$ cat src/rtl/ctrl_pkg.sv
// ctrl_pkg: shared types for the ctrl_seq instruction sequencer.
//   state_t        - sequencer state encoding (visible on state_o)
//   branch_t       - PC / control-flow behaviour of an opcode
//   strobes_t      - the complete set of datapath strobes, bundled
//   decode_entry_t - per-opcode control word
//   decode()       - opcode -> control word lookup
package ctrl_pkg;

    typedef enum logic [2:0] {
        FETCH_COMM = 3'd0,
        FETCH_REG  = 3'd1,
        FETCH_MEM  = 3'd2,
        EXECUTE    = 3'd3,
        HALT       = 3'd4,
        FAULT      = 3'd5
    } state_t;

    typedef enum logic [2:0] {
        BR_NONE   = 3'd0,
        BR_ALWAYS = 3'd1,
        BR_SF     = 3'd2,   // legacy JS: tests flags[FLAG_SF]
        BR_GF     = 3'd3,   // legacy JG: tests flags[FLAG_GF]
        BR_COND   = 3'd4,   // JCC: tests flags[cond_idx] ^ cond_neg
        BR_HALT   = 3'd5
    } branch_t;

    // Flag masks are carried at a fixed maximum width; ctrl_seq keeps its
    // flag register at this width too, with bits >= NFLAGS tied to zero.
    localparam int MAX_FLAGS       = 16;
    localparam int MAX_FLAG_IDX_W  = 4;
    localparam int FLAG_SF         = 0;
    localparam int FLAG_GF         = 1;

    localparam logic [MAX_FLAGS-1:0] FLAG_MASK_NONE = '0;
    localparam logic [MAX_FLAGS-1:0] FLAG_MASK_SG   = 16'h0003;
    localparam logic [MAX_FLAGS-1:0] FLAG_MASK_ALL  = '1;

    // Opcodes, zero-extended to 32 bits so any OPW up to 31 compares cleanly.
    localparam logic [31:0] OP_LOAD  = 32'h00;
    localparam logic [31:0] OP_STORE = 32'h01;
    localparam logic [31:0] OP_PUSH  = 32'h02;
    localparam logic [31:0] OP_POP   = 32'h03;
    localparam logic [31:0] OP_MOVI  = 32'h04;
    localparam logic [31:0] OP_ADD   = 32'h05;
    localparam logic [31:0] OP_CMP   = 32'h06;
    localparam logic [31:0] OP_JMP   = 32'h0E;
    localparam logic [31:0] OP_JS    = 32'h0F;
    localparam logic [31:0] OP_JG    = 32'h10;
    localparam logic [31:0] OP_JCC   = 32'h13;
    localparam logic [31:0] OP_HALT  = 32'h1F;

    typedef struct packed {
        logic resultSrc;
        logic memWE;
        logic mem1RE;
        logic mem2RE;
        logic mem3RE;
        logic mem4RE;
        logic regWE;
        logic reg1RE;
        logic reg2RE;
        logic reg3RE;
        logic pcEn;
        logic op1RE;
        logic op2RE;
        logic RiRE;
        logic pcSrc;
        logic instrWrite;
        logic push;
        logic pop;
    } strobes_t;

    typedef struct packed {
        logic                 reg1RE;
        logic                 reg2RE;
        logic                 reg3RE;
        logic                 RiRE;
        logic                 op1_src;    // latch operand 1 from the register file
        logic                 op2_src;    // latch operand 2 from the register file
        logic                 mem_rd;     // operand fetch from memory in FETCH_MEM
        logic                 resultSrc;
        logic                 regWE;
        logic                 memWE;
        logic                 push;
        logic                 pop;
        branch_t              branch;
        logic [MAX_FLAGS-1:0] flag_mask;
    } decode_entry_t;

    // Opcodes not listed return an all-zero entry: no strobes, no flag change.
    function automatic decode_entry_t decode(input logic [31:0] opc);
        decode_entry_t e;
        e = '0;
        case (opc)
            OP_LOAD: begin
                e.reg1RE = 1'b1; e.op2_src = 1'b1; e.mem_rd = 1'b1;
                e.resultSrc = 1'b1; e.regWE = 1'b1;
            end
            OP_STORE: begin
                e.reg1RE = 1'b1; e.reg2RE = 1'b1; e.op1_src = 1'b1;
                e.op2_src = 1'b1; e.memWE = 1'b1;
            end
            OP_PUSH: begin
                e.reg1RE = 1'b1; e.op1_src = 1'b1; e.push = 1'b1;
            end
            OP_POP: begin
                e.pop = 1'b1; e.regWE = 1'b1; e.resultSrc = 1'b1;
            end
            OP_MOVI: begin
                e.RiRE = 1'b1; e.regWE = 1'b1;
            end
            OP_ADD: begin
                e.reg1RE = 1'b1; e.reg2RE = 1'b1; e.op1_src = 1'b1;
                e.op2_src = 1'b1; e.regWE = 1'b1; e.flag_mask = FLAG_MASK_SG;
            end
            OP_CMP: begin
                e.reg1RE = 1'b1; e.reg2RE = 1'b1; e.op1_src = 1'b1;
                e.op2_src = 1'b1; e.flag_mask = FLAG_MASK_ALL;
            end
            OP_JMP:  e.branch = BR_ALWAYS;
            OP_JS:   e.branch = BR_SF;
            OP_JG:   e.branch = BR_GF;
            OP_JCC:  e.branch = BR_COND;
            OP_HALT: e.branch = BR_HALT;
            default: ;
        endcase
        return e;
    endfunction

endpackage

$ cat src/rtl/ctrl_decode.sv
// ctrl_decode: combinational opcode -> control word lookup.
//   opcode - current instruction opcode (OPW bits)
//   entry  - decoded control word for that opcode
module ctrl_decode
    import ctrl_pkg::*;
#(
    parameter int OPW = 5
) (
    input  logic [OPW-1:0] opcode,
    output decode_entry_t  entry
);

    logic [31:0] opc_ext;

    always_comb begin
        opc_ext            = '0;
        opc_ext[OPW-1:0]   = opcode;
        entry              = decode(opc_ext);
    end

endmodule

$ cat src/rtl/ctrl_seq.sv
// ctrl_seq: multi-cycle instruction sequencer.
// Ports:
//   clk, rst                 - clock; synchronous active-low reset
//   mem_ready                - memory access completes this cycle
//   opcode                   - current instruction (stable FETCH_REG..next FETCH_COMM)
//   cond_idx, cond_neg       - JCC flag selector and inversion
//   flags_in                 - datapath flag results, sampled on EXECUTE exit
//   resultSrc .. pop         - combinational datapath strobes
//   flags                    - registered flag state
//   state_o, halted, fault   - state visibility
module ctrl_seq
    import ctrl_pkg::*;
#(
    parameter int OPW     = 5,
    parameter int NFLAGS  = 4,    // 2..MAX_FLAGS
    parameter int TIMEOUT = 255   // >= 1
) (
    input  logic                      clk,
    input  logic                      rst,
    input  logic                      mem_ready,
    input  logic [OPW-1:0]            opcode,
    input  logic [$clog2(NFLAGS)-1:0] cond_idx,
    input  logic                      cond_neg,
    input  logic [NFLAGS-1:0]         flags_in,
    output logic                      resultSrc,
    output logic                      memWE,
    output logic                      mem1RE,
    output logic                      mem2RE,
    output logic                      mem3RE,
    output logic                      mem4RE,
    output logic                      regWE,
    output logic                      reg1RE,
    output logic                      reg2RE,
    output logic                      reg3RE,
    output logic                      pcEn,
    output logic                      op1RE,
    output logic                      op2RE,
    output logic                      RiRE,
    output logic                      pcSrc,
    output logic                      instrWrite,
    output logic                      push,
    output logic                      pop,
    output logic [NFLAGS-1:0]         flags,
    output logic [2:0]                state_o,
    output logic                      halted,
    output logic                      fault
);

    localparam int CNT_W = $clog2(TIMEOUT + 1);

    state_t               state, state_next;
    logic [CNT_W-1:0]     wait_cnt;
    logic [MAX_FLAGS-1:0] flag_q;
    logic [MAX_FLAGS-1:0] flags_in_ext;
    decode_entry_t        entry;
    strobes_t             stb;
    logic                 waiting;
    logic                 timed_out;
    logic                 taken;
    logic                 exec_done;

    ctrl_decode #(.OPW(OPW)) u_decode (
        .opcode (opcode),
        .entry  (entry)
    );

    assign timed_out = (wait_cnt == CNT_W'(TIMEOUT));

    always_comb begin
        flags_in_ext             = '0;
        flags_in_ext[NFLAGS-1:0] = flags_in;
    end

    // Branch condition. An out-of-range JCC selector never branches,
    // regardless of cond_neg.
    always_comb begin
        taken = 1'b0;
        case (entry.branch)
            BR_ALWAYS: taken = 1'b1;
            BR_SF:     taken = flag_q[FLAG_SF];
            BR_GF:     taken = flag_q[FLAG_GF];
            BR_COND:   taken = (int'(cond_idx) < NFLAGS) &&
                               (flag_q[MAX_FLAG_IDX_W'(cond_idx)] ^ cond_neg);
            default:   taken = 1'b0;
        endcase
    end

    // NOTE: every signal written here gets a default first so no path
    // through the case statement leaves one unassigned (no latches).
    always_comb begin
        state_next = state;
        stb        = '0;
        waiting    = 1'b0;
        case (state)
            FETCH_COMM: begin
                stb.mem1RE = 1'b1;
                stb.mem2RE = 1'b1;
                stb.mem3RE = 1'b1;
                waiting    = 1'b1;
                if (mem_ready) begin
                    stb.instrWrite = 1'b1;
                    stb.pcEn       = 1'b1;
                    state_next     = FETCH_REG;
                end else if (timed_out) begin
                    state_next = FAULT;
                end
            end
            FETCH_REG: begin
                stb.reg1RE = entry.reg1RE;
                stb.reg2RE = entry.reg2RE;
                stb.reg3RE = entry.reg3RE;
                stb.RiRE   = entry.RiRE;
                stb.op1RE  = entry.op1_src;
                stb.op2RE  = entry.op2_src;
                state_next = FETCH_MEM;
            end
            FETCH_MEM: begin
                if (entry.mem_rd) begin
                    stb.mem4RE = 1'b1;
                    stb.op1RE  = 1'b1;
                    waiting    = 1'b1;
                    if (mem_ready)      state_next = EXECUTE;
                    else if (timed_out) state_next = FAULT;
                end else begin
                    state_next = EXECUTE;
                end
            end
            EXECUTE: begin
                stb.resultSrc = entry.resultSrc;
                stb.regWE     = entry.regWE;
                stb.memWE     = entry.memWE;
                stb.push      = entry.push;
                stb.pop       = entry.pop;
                stb.pcEn      = taken;
                stb.pcSrc     = taken;
                if (entry.branch == BR_HALT) begin
                    state_next = HALT;
                end else if (entry.memWE) begin
                    waiting = 1'b1;
                    if (mem_ready)      state_next = FETCH_COMM;
                    else if (timed_out) state_next = FAULT;
                end else begin
                    state_next = FETCH_COMM;
                end
            end
            HALT:    state_next = HALT;
            FAULT:   state_next = FAULT;
            default: state_next = FAULT;
        endcase
        // Reset is sampled synchronously, but the strobes must be quiet for
        // the whole cycle in which it is held low.
        if (!rst) stb = '0;
    end

    assign exec_done = (state == EXECUTE) && (state_next == FETCH_COMM);

    // NOTE: sequential state uses non-blocking assignments so every
    // register samples the pre-edge values, independent of statement order.
    always_ff @(posedge clk) begin
        if (!rst) begin
            state    <= FETCH_COMM;
            wait_cnt <= '0;
            flag_q   <= '0;
        end else begin
            state <= state_next;
            // Any state change clears the counter, which covers entry into
            // each waiting state; inside a wait it saturates at TIMEOUT.
            if (state_next != state)
                wait_cnt <= '0;
            else if (waiting && !mem_ready && !timed_out)
                wait_cnt <= wait_cnt + 1'b1;
            if (exec_done)
                flag_q <= (flag_q & ~entry.flag_mask) | (flags_in_ext & entry.flag_mask);
        end
    end

    assign resultSrc  = stb.resultSrc;
    assign memWE      = stb.memWE;
    assign mem1RE     = stb.mem1RE;
    assign mem2RE     = stb.mem2RE;
    assign mem3RE     = stb.mem3RE;
    assign mem4RE     = stb.mem4RE;
    assign regWE      = stb.regWE;
    assign reg1RE     = stb.reg1RE;
    assign reg2RE     = stb.reg2RE;
    assign reg3RE     = stb.reg3RE;
    assign pcEn       = stb.pcEn;
    assign op1RE      = stb.op1RE;
    assign op2RE      = stb.op2RE;
    assign RiRE       = stb.RiRE;
    assign pcSrc      = stb.pcSrc;
    assign instrWrite = stb.instrWrite;
    assign push       = stb.push;
    assign pop        = stb.pop;

    assign flags   = flag_q[NFLAGS-1:0];
    assign state_o = state;
    assign halted  = (state == HALT);
    assign fault   = (state == FAULT);

endmodule

$ cat config.mk
export PLATFORM = asap7
export DESIGN_NAME = ctrl_seq
export DESIGN_NICKNAME = d
export VERILOG_FILES = /design/src/rtl/ctrl_pkg.sv /design/src/rtl/ctrl_decode.sv /design/src/rtl/ctrl_seq.sv
export SDC_FILE = /design/constraint.sdc
export NUM_CORES = 1
export LEC_CHECK = 0
export BUFFER_PORTS_ARGS = -buffer_cell BUFx2_ASAP7_75t_R
export CORE_ASPECT_RATIO = 1.25
export CORE_MARGIN = 1.2
export CORE_UTILIZATION = 40
export CORNER = TC
export DETAILED_ROUTE_END_ITERATION = 16
export PLACE_DENSITY = 0.78
export SYNTH_ARGS = -nofsm -noshare
export SYNTH_HDL_FRONTEND = slang
export SYNTH_SLANG_ARGS = --single-unit
$ cat constraint.sdc
# times in ps, capacitances in fF
create_clock -name clk -period 380 [get_ports clk]
set_input_delay 19 -clock clk [delete_from_list [all_inputs] [get_ports clk]]
set_output_delay 19 -clock clk [all_outputs]
set_load 1 [all_outputs]
==> impl_metrics.py, run 1 <==
metrics = {
    "floorplan": {
        "dieHeight_um": 9.76,
        "coreArea_um2": 40.9,
        "die_width_um": 8.29,
        "dieArea_um2": 80.9,
        "std_cell_rows": 26,
        "initial_core_util_pct": 42.4,
        "io_pins": 42,
    },
    "worst_setup_path": {
        "worstPathRequired_ps": 423,
        "cp.arrival_ps": 357,
        "reg2reg_slack_ps": 66,
        "crit_slowest_cell": "DFFHQNx1",
        "reg2reg_from": "state_o[0]$_SDFF_PN0_",
        "r2r-end": "wait_cnt[6]$_SDFFE_PP0P_",
        "worstSetupPathType": "reg -> reg",
        "path_cells": "INVx3 -> AND4x1 -> AO32x1 -> AO222x2 -> AOI221x1 -> OA211x2",
        "critPathBufInv": 1,
        "ff2ff_path_depth": 6,
        "cp_max_fo": 8,
        "crit_family": "compound AO/OA/AOI/OAI gates",
        "critPathMaxStageDelay_ps": 84,
        "cp-start-kind": "register",
        "crit_path_end_kind": "register",
    },
    "logic_synthesis": {
        "ys_types": 34,
        "synth_nets": 169,
        "ys_ff_latch": 15,
        "synth-main-ff-cell": "DFFHQNx1",
        "synth.avg_cell_area_um2": 0.113,
        "yosysSeqAreaShare_pct": 25.2,
        "synth_warnings": 1,
        "async_reset_ff_share_pct": 0,
        "netlist_instances": 154,
        "netlist_area_um2": 17.4,
    },
    "timing": {
        "worst_pin_slew_ps": 87.5,
        "slew-limit-headroom_pct": 72.7,
        "maxSlewViolCount": 0,
        "finalSetupViolCount": 0,
        "hold_viol_final": 0,
        "setup_tns_ps": 0,
        "fmax_mhz": 3190,
        "fin_crit_sh_pct": 82.6,
        "rsz0062_at_grt": "no",
        "fin_skew_ps": 3.55,
        "final.min_clock_period_ps": 314,
    },
    "grt": {
        "grt.total_usage_pct": 5.75,
        "grt_pass1_vias": 1410,
        "grt_pass1_wl_um": 615,
        "grt_max_degree": 18,
        "gr-total-overflow": 0,
    },
    "clock_tree": {
        "clk_path_buf_depth": 2,
        "postCtsHoldBufs": 0,
        "cts_tree": "done",
        "cts_setup_buffers": 0,
        "clock_latency_ps": 43,
        "h-tree-depth": 1,
        "numClockSinks": 15,
        "clk_pin_slew_ps": 28,
        "postCtsResizedCells": 0,
        "numCtsBuffers": 3,
        "cts-root-buf": "BUFx2",
    },
    "layout": {
        "drive_above_1_share_pct": 44.4,
        "layout_common_cells": "44 x BUFx2, 19 x INVx1, 15 x DFFHQNx1, 14 x AND3x1, 12 x NAND2x1",
        "final_area_um2": 21.1,
        "layout.nets": 203,
        "syn_to_final_growth_pct": 21.4,
        "insertedDiodeCount": 0,
        "final_common_cell": "BUFx2",
    },
    "route": {
        "drt_iter0_markers": 48,
        "antenna_left": 0,
        "wl_per_cell_um": 1.62,
        "avgViaCountPerCell": 6.55,
        "wirelength_m2_um": 127,
        "drc": 0,
        "num_vias": 1566,
        "first_pass_iters": 2,
        "m4WireLength_um": 42,
        "wirelength_um": 388,
        "wl_m3_um": 203,
    },
    "pwr": {
        "powerDensity_nw_per_um2": 5980,
        "p_leak_nw": 19.1,
        "peakVddDrop_mv": 3.52,
    },
    "min_path": {
        "worstHoldStart": "flags_in[1]",
        "hold_end": "flag_q[1]$_SDFFE_PN0P_",
        "min_path_type": "in -> reg",
        "min_path_cells": 2,
    },
    "placed_design": {
        "gp_congestion": 0.531,
        "place_area_um2": 20.8,
        "port_buffers": 40,
        "dp_hpwl_um": 312,
    },
    "flow_run": {
        "drv_cap": 0,
    },
    "run_status": {
        "status": "finished, final reports clean",
    },
}
## sequential cells by signal, summed over array words and instances (netlist names)
signal    count
flag_q        4
wait_cnt      8
state_o       3
## how the worst max path moves through the flow
stage / from / end / slack [ps] / cells past startpoint
after floorplan: wait_cnt[0]$_SDFFE_PP0P_ / wait_cnt[2]$_SDFFE_PP0P_ / 88 / 6
after global placement: state_o[0]$_SDFF_PN0_ / wait_cnt[6]$_SDFFE_PP0P_ / 73 / 6
after detailed placement: wait_cnt[0]$_SDFFE_PP0P_ / wait_cnt[3]$_SDFFE_PP0P_ / 71 / 6
after CTS: state_o[0]$_SDFF_PN0_ / pcEn / 70 / 5
after global routing: state_o[0]$_SDFF_PN0_ / wait_cnt[6]$_SDFFE_PP0P_ / 60 / 6
final: state_o[0]$_SDFF_PN0_ / wait_cnt[6]$_SDFFE_PP0P_ / 66 / 6
## report_power, final
| group | switching [mW] | internal [mW] | total, mW |
|---|---|---|---|
| sequential | 0.00477 | 0.0503 | 0.0550 |
| clock | 0.0149 | 0.0107 | 0.0257 |
| combinational | 0.0245 | 0.0207 | 0.0452 |
| total | 0.0442 | 0.0817 | 0.126 |
## stage by stage
stage          power [mW]  instances  util [%]  setup WS (ps)  hold WS, ps
2_1_floorplan      0.0949        154         -           88.1         38.4
3_3_place_gp        0.102        235      50.7           72.9         54.8
3_5_place_dp        0.102        235      50.7           71.1         54.9
4_1_cts             0.126        239      51.5           69.8         3.94
5_1_grt             0.130        239      51.5           60.4        0.929
6_report            0.126        239      51.5           66.3         4.64
## final cells by class
type	instances	area, um^2
Inverter	21	0.977
Tap cell	52	1.52
Timing Repair Buffer	40	2.92
Fill cell	239	19.9
Multi-Input combinational cell	106	10.9
Tie cell	1	0.0437
Clock buffer	4	0.292
Sequential cell	15	4.37
## kinds of logic (layout without fill, tap and decap cells)
kind of cell	Yosys count	in the layout	share of synthesized area (%)
flip-flops	15	15	25.2
other	1	1	0.252
buffers and inverters	32	65	11.4
XOR/XNOR	3	3	2.77
AND/OR/NAND/NOR	69	69	38.0
AO/OA/AOI/OAI	34	34	22.4
## synthesized netlist by cell type (2+ instances only)
cell type	instances	area, um^2
INVx1	19	0.831
DFFHQNx1	15	4.37
AND3x1	14	1.22
NAND2x1	12	1.05
AO21x1	10	0.875
OA211x2	10	1.17
OR3x1	9	0.787
AND2x2	7	0.612
BUFx2	7	0.510
AND4x1	5	0.510
OA21x2	4	0.408
OAI21x1	4	0.467
AND3x2	3	0.306
AND5x1	3	0.350
OR2x2	3	0.262
OR4x1	3	0.306
OR4x2	3	0.350
AO32x1	2	0.233
BUFx6f	2	0.292
INVx3	2	0.146
NOR2x1	2	0.175
OR5x1	2	0.233
XNOR2x2	2	0.321
## routing by layer
| metal | up-vias | GRT usage [%] | part of all wire, % |
|---|---|---|---|
| M1 | 613 | - | - |
| M2 | 820 | 10.3 | 33 |
| M3 | 106 | 12.5 | 52 |
| M4 | 27 | 3.26 | 11 |
| M5 | 0 | 1.68 | 3.9 |
| M6 | 0 | 0 | 0 |
| M7 | - | 0 | 0 |
Power figures use the tool's default switching activity.
==> run 2: changes to the inputs <==
--- a/config.mk
+++ b/config.mk
@@ -5,6 +5,7 @@
 export SDC_FILE = /design/constraint.sdc
 export NUM_CORES = 1
 export LEC_CHECK = 0
+export ABC_AREA = 1
 export BUFFER_PORTS_ARGS = -buffer_cell BUFx2_ASAP7_75t_R
 export CORE_ASPECT_RATIO = 1.25
 export CORE_MARGIN = 1.2
==> constraint.sdc (replaced) <==
# times in ps, capacitances in fF
create_clock -name clk -period 270 [get_ports clk]
set_input_delay 13.5 -clock clk [delete_from_list [all_inputs] [get_ports clk]]
set_output_delay 13.5 -clock clk [all_outputs]
set_load 1 [all_outputs]
==> run 2 against run 1 <==
  * The run now ends with setup timing unresolved
  * Critical path depth is 4 higher
  * Sequential power is 27% higher
  * Synthesized cell count is 20% higher
  * Routed wire length is 14% higher
  * Clock skew is 0.34 ps lower
  * First-iteration DRC count is 63% lower
  * Highest routed layer unchanged
==> impl_metrics.py, run 2 <==
metrics = {
    "pwr": {
        "finalPower_mw": 0.184,
        "switching_share_pct": 34.9,
        "clkPwrFrac_pct": 19.6,
        "powerDensity_nw_per_um2": 6130,
        "switching_power_mw": 0.0641,
        "seqPwrFrac_pct": 38.0,
        "p_comb_share_pct": 42.4,
        "p_leak_nw": 31.2,
        "peakVddDrop_mv": 1.48,
        "intPower_mw": 0.119,
    },
    "placed_design": {
        "dpl_worst_slack_ps": -9.91,
        "gp_congestion": 0.538,
        "dp_hpwl_um": 372,
        "port_buffers": 40,
    },
    "worst_setup_path": {
        "reg2reg_slack_ps": -7,
        "cp-start-kind": "register",
        "cp.arrival_ps": 308,
        "crit_path_end_kind": "register",
        "cp_max_fo": 4,
        "worstPathRequired_ps": 301,
        "worstSetupPathType": "reg -> reg",
    },
    "route": {
        "first_pass_iters": 2,
        "wl_per_cell_um": 1.37,
        "wirelength_m2_um": 162,
        "wl_m3_um": 239,
        "num_vias": 1813,
        "m4WireLength_um": 26,
        "antenna_left": 0,
        "routed.top_layer": "M5",
        "wirelength_um": 444,
        "avgViaCountPerCell": 5.60,
        "drt_iter0_markers": 18,
        "drc": 0,
    },
    "timing": {
        "setup_slack_ps": -7.17,
        "maxSlewViolCount": 0,
        "fin_skew_ps": 3.20,
        "holdWs_ps": 10.7,
        "hold_viol_final": 0,
        "fmax_mhz": 3610,
        "setup_tns_ps": -58.5,
        "worst_pin_slew_ps": 50.2,
        "finalSetupViolCount": 12,
        "final.min_clock_period_ps": 277,
        "fin_crit_sh_pct": 103,
        "rsz0062_at_grt": "yes",
        "slew-limit-headroom_pct": 84.3,
    },
    "logic_synthesis": {
        "synth_warnings": 1,
        "async_reset_ff_share_pct": 0,
        "synth-main-ff-cell": "DFFHQNx1",
        "synth_nets": 200,
        "netlist_area_um2": 21.1,
        "ys_top_cells_by_count": "24 x INVx1, 23 x NOR2x1, 15 x DFFHQNx1, 15 x NAND2x1, 12 x AND3x1",
        "ys_types": 30,
        "yosysMostFrequentCell": "INVx1",
        "synth.avg_cell_area_um2": 0.114,
        "yosys.area.top_type": "DFFHQNx1",
        "synthTopCellsByArea": "DFFHQNx1 21%, NOR2x1 9.5%, NAND2x1 6.2%, AOI21x1 5.5%, OAI21x1 5.5%",
        "ys_ff_latch": 15,
        "synth_top_cell_area_share_pct": 20.7,
        "netlist_instances": 185,
        "yosysSeqAreaShare_pct": 20.7,
    },
    "layout": {
        "final_common_cell": "BUFx2",
        "syn_to_final_growth_pct": 42.1,
        "layout.nets": 282,
        "insertedDiodeCount": 0,
        "layout_common_cells": "45 x BUFx2, 33 x BUFx3, 22 x INVx1, 20 x NOR2x1, 15 x NAND2x1",
        "drive_above_1_share_pct": 51.5,
        "largest_reg_flops": 8,
        "top_register": "wait_cnt",
    },
    "clock_tree": {
        "clk_pin_slew_ps": 27,
        "cts-root-buf": "BUFx2",
        "numCtsBuffers": 3,
        "cts_tree": "done",
        "clk_path_buf_depth": 2,
        "h-tree-depth": 1,
        "numClockSinks": 15,
        "clock_latency_ps": 43,
    },
    "run_status": {
        "violations": "setup timing",
        "status": "finished with violations",
    },
    "grt": {
        "grt_max_degree": 9,
        "gr-total-overflow": 0,
        "grt_pass1_vias": 1767,
        "grt_pass1_wl_um": 740,
        "grt.total_usage_pct": 6.04,
    },
    "floorplan": {
        "std_cell_rows": 29,
        "initial_core_util_pct": 41.9,
        "dieArea_um2": 93.5,
        "die_width_um": 8.89,
        "dieHeight_um": 10.5,
        "coreArea_um2": 50.3,
        "io_pins": 42,
    },
    "min_path": {
        "min_path_type": "in -> reg",
    },
    "flow_run": {
        "drv_cap": 0,
    },
}
-- run 2: cell families (layout without fill, tap and decap cells) --
group,count (synthesis),count (layout),synth area share (%)
flip-flops,15,15,20.7
AO/OA/AOI/OAI,36,36,18.9
AND/OR/NAND/NOR,90,90,45.2
other,1,1,0.207
XOR/XNOR,8,8,6.09
buffers and inverters,35,116,8.85
-- run 2: metal layers --
layer | vias up | global-route usage [%]
M4 | 19 | 1.51
M2 | 966 | 11.5
M5 | 0 | 1.90
M1 | 755 | -
M7 | - | 0
M6 | 0 | 0
M3 | 73 | 14.0
-- run 2: worst max-delay path: stages (launching register included) --
cell and delay, ps:
DFFHQNx2 72, BUFx6f 25, INVx4 7, OR3x1 32, OAI21x1 11, OAI21x1 23, OAI21x1 31, INVx2 14
NAND2x2 21, OAI21x1 14, AOI21x1 12
-- run 2: repair_timing --
action                                  4_1_cts  5_1_grt
endpoints found under the setup margin       22       18
endpoints found under the hold margin         5        0
pin swaps                                    12       12
setup buffers                                 8        2
hold buffers                                  5        0
resized for setup                            12        2
-- run 2: worst paths after layout --
path / from / to / cells past startpoint
max: state_o[2]$_SDFF_PN0_ / flag_q[3]$_SDFFE_PN0P_ / 10
max reg2reg: state_o[2]$_SDFF_PN0_ / flag_q[3]$_SDFFE_PN0P_ / 10
min reg2reg: flag_q[3]$_SDFFE_PN0P_ / flag_q[3]$_SDFFE_PN0P_ / 3
min: flags_in[0] / flag_q[0]$_SDFFE_PN0P_ / 4
-- run 2: final cells by class --
type / count / area (um^2)
Clock buffer: 4 / 0.292
Multi-Input combinational cell: 134 / 15.0
Tie cell: 1 / 0.0437
Tap cell: 58 / 1.69
Inverter: 31 / 1.62
Fill cell: 266 / 20.4
Sequential cell: 15 / 4.39
Timing Repair Buffer: 81 / 6.90
-- run 2: per-stage QoR --
step                util [%]  instances  instance area (um^2)
floorplan                  -        185                  21.1
global placement        55.7        307                  28.0
detailed placement      55.7        307                  28.0
CTS                     59.2        323                  29.8
global route            59.5        324                  30.0
finish                  59.5        324                  30.0
-- run 2: power by group through the flow --
stage          clock network, mW  registers [mW]  logic (mW)
6_report                  0.0359          0.0698      0.0778
5_1_grt                   0.0386          0.0699      0.0815
4_1_cts                   0.0366          0.0698      0.0770
3_5_place_dp                   0          0.0730      0.0669
3_3_place_gp                   0          0.0729      0.0665
2_1_floorplan                  0          0.0733      0.0427
==> run 3: changes to the inputs <==
--- a/config.mk
+++ b/config.mk
@@ -7,12 +7,14 @@
 export LEC_CHECK = 0
 export ABC_AREA = 1
 export BUFFER_PORTS_ARGS = -buffer_cell BUFx2_ASAP7_75t_R
+export CELL_PAD_IN_SITES_DETAIL_PLACEMENT = 1
+export CELL_PAD_IN_SITES_GLOBAL_PLACEMENT = 1
 export CORE_ASPECT_RATIO = 1.25
 export CORE_MARGIN = 1.2
-export CORE_UTILIZATION = 40
+export CORE_UTILIZATION = 37
 export CORNER = TC
 export DETAILED_ROUTE_END_ITERATION = 16
-export PLACE_DENSITY = 0.78
+export PLACE_DENSITY = 0.79
 export SYNTH_ARGS = -nofsm -noshare
 export SYNTH_HDL_FRONTEND = slang
 export SYNTH_SLANG_ARGS = --single-unit
==> run 3 against run 2 <==
  * The flow still finishes with violations (setup timing)
  * Via count is 0.88% higher
  * Count of clock-buffer cells in the layout stayed put
  * First-iteration DRC count is 61% lower
  * Critical endpoint is now op1RE
==> impl_metrics.py, run 3 (synthesis gave the netlist of run 2 again) <==
metrics = {
    "floorplan": {
        "io_pins": 42,
        "std_cell_rows": 30,
        "dieHeight_um": 10.8,
        "initial_core_util_pct": 38.9,
        "coreArea_um2": 54.2,
        "die_width_um": 9.15,
        "dieArea_um2": 99.2,
    },
    "route": {
        "drc": 0,
        "m4WireLength_um": 28,
        "avgViaCountPerCell": 5.53,
        "num_vias": 1829,
        "wirelength_um": 539,
        "wirelength_m2_um": 185,
        "first_pass_iters": 3,
        "drt_iter0_markers": 7,
        "wl_m3_um": 303,
        "wl_per_cell_um": 1.63,
        "antenna_left": 0,
        "routed.top_layer": "M5",
    },
    "placed_design": {
        "port_buffers": 40,
        "dpl_worst_slack_ps": -4.36,
        "dp_hpwl_um": 425,
        "gp_congestion": 0.539,
    },
    "timing": {
        "rsz0062_at_grt": "yes",
        "fin_crit_sh_pct": 104,
        "setup_slack_ps": -11.8,
        "maxSlewViolCount": 0,
        "fin_skew_ps": 4.00,
        "slew-limit-headroom_pct": 85.8,
        "final.min_clock_period_ps": 282,
        "worst_pin_slew_ps": 45.5,
        "finalSetupViolCount": 12,
        "hold_viol_final": 0,
        "fmax_mhz": 3550,
    },
    "run_status": {
        "violations": "setup timing",
        "status": "finished with violations",
    },
    "clock_tree": {
        "cts-root-buf": "BUFx2",
        "numClockSinks": 15,
        "clk_pin_slew_ps": 30,
        "cts_tree": "done",
        "h-tree-depth": 1,
        "numCtsBuffers": 3,
        "clock_latency_ps": 45,
        "clk_path_buf_depth": 2,
    },
    "layout": {
        "syn_to_final_growth_pct": 46.5,
        "layout_common_cells": "40 x BUFx2, 40 x BUFx3, 22 x INVx1, 21 x NOR2x1, 15 x NAND2x1",
        "layout.nets": 287,
        "insertedDiodeCount": 0,
        "top_register": "wait_cnt",
        "largest_reg_flops": 8,
        "nFillCells": 429,
        "drive_above_1_share_pct": 52.8,
        "register_area_um2": 4.39,
        "multi_input_comb_area_um2": 15.2,
        "final_core_util_pct": 57.0,
    },
    "pwr": {
        "clkPwrFrac_pct": 24.5,
        "p_comb_share_pct": 40.7,
        "intPower_mw": 0.134,
        "peakVddDrop_mv": 1.61,
        "switching_share_pct": 33.4,
        "seqPwrFrac_pct": 34.7,
        "switching_power_mw": 0.0674,
        "p_leak_nw": 33.2,
        "powerDensity_nw_per_um2": 6530,
    },
    "grt": {
        "grt_pass1_vias": 1926,
        "grt_max_degree": 10,
        "grt_pass1_wl_um": 850,
        "grt.total_usage_pct": 6.41,
        "gr-total-overflow": 0,
    },
    "min_path": {
        "worstHoldStart": "flags_in[0]",
        "min_path_cells": 4,
        "hold_end": "flag_q[0]$_SDFFE_PN0P_",
        "min_path_type": "in -> reg",
    },
    "worst_setup_path": {
        "worstPathRequired_ps": 257,
        "worstSetupPathType": "reg -> out",
        "r2r-end": "flag_q[0]$_SDFFE_PN0P_",
        "cp.arrival_ps": 268,
        "ff2ff_path_depth": 10,
        "crit_path_end_kind": "primary output",
        "cp_max_fo": 4,
        "reg2reg_slack_ps": -6,
        "reg2reg_from": "state_o[0]$_SDFF_PN0_",
        "cp-start-kind": "register",
    },
    "flow_run": {
        "drv_cap": 0,
    },
}
==> run 3: routing by layer <==
metal / up-vias / track usage [%]
M2: 973 / 12.1
M6: 0 / 0
M3: 67 / 14.9
M5: 0 / 2.31
M4: 23 / 1.24
M1: 766 / -
M7: - / 0
==> run 3: critical path, stage by stage, from the launching register on <==
cell	delay, ps
DFFHQNx1	70
INVx3	20
BUFx6f	22
AND3x4	24
AND2x4	20
OA21x2	19
OR3x1	29
BUFx3	19
==> run 3: layout make-up <==
type / instances / share of cell area [%]
clock buffers: 4 / 1.37
inverters: 31 / 5.24
multi-input cells: 134 / 49.1
flip-flops and latches: 15 / 14.2
well taps: 60 / 5.66
tie cells: 1 / 0.142
repair buffers: 86 / 24.3
==> run 3: how the worst max path moves through the flow <==
stage / start / end / slack (ps) / depth (start not counted)
global placement: state_o[2]$_SDFF_PN0_ / wait_cnt[4]$_SDFFE_PP0P_ / -0.9 / 8
global route: state_o[0]$_SDFF_PN0_ / op1RE / -21 / 7
finish: state_o[0]$_SDFF_PN0_ / op1RE / -12 / 7
floorplan: state_o[2]$_SDFF_PN0_ / wait_cnt[1]$_SDFFE_PP0P_ / -20 / 8
CTS: state_o[0]$_SDFF_PN0_ / op1RE / -12 / 7
detailed placement: state_o[2]$_SDFF_PN0_ / wait_cnt[4]$_SDFFE_PP0P_ / -4 / 8
==> run 3: power by group through the flow <==
| stage | clock network [mW] | registers, mW | logic, mW |
|---|---|---|---|
| finish | 0.0495 | 0.0700 | 0.0822 |
| global route | 0.0529 | 0.0701 | 0.0861 |
| CTS | 0.0503 | 0.0700 | 0.0775 |
| detailed placement | 0 | 0.0730 | 0.0697 |
| global placement | 0 | 0.0729 | 0.0691 |
| floorplan | 0 | 0.0733 | 0.0427 |
==> run 3: metrics by stage <==
step           area [um^2]  total power [mW]  hold WS, ps  setup TNS [ps]  std cells
2_1_floorplan         21.1             0.116         16.9            -102        185
3_3_place_gp          27.9             0.142         43.6          -0.941        308
3_5_place_dp          27.9             0.143         43.6           -9.70        308
4_1_cts               30.1             0.198         7.82           -42.1        325
5_1_grt               30.9             0.209         6.95            -215        331
6_report              30.9             0.202         9.24           -61.9        331
==> run 3: what timing repair did <==
| action | CTS | global route |
|---|---|---|
| pin swaps | 6 | 6 |
| hold buffers | 5 | 0 |
| resized for setup | 16 | 8 |
| setup endpoints to repair | 17 | 19 |
| setup buffers | 8 | 6 |
| endpoints found under the hold margin | 5 | 0 |
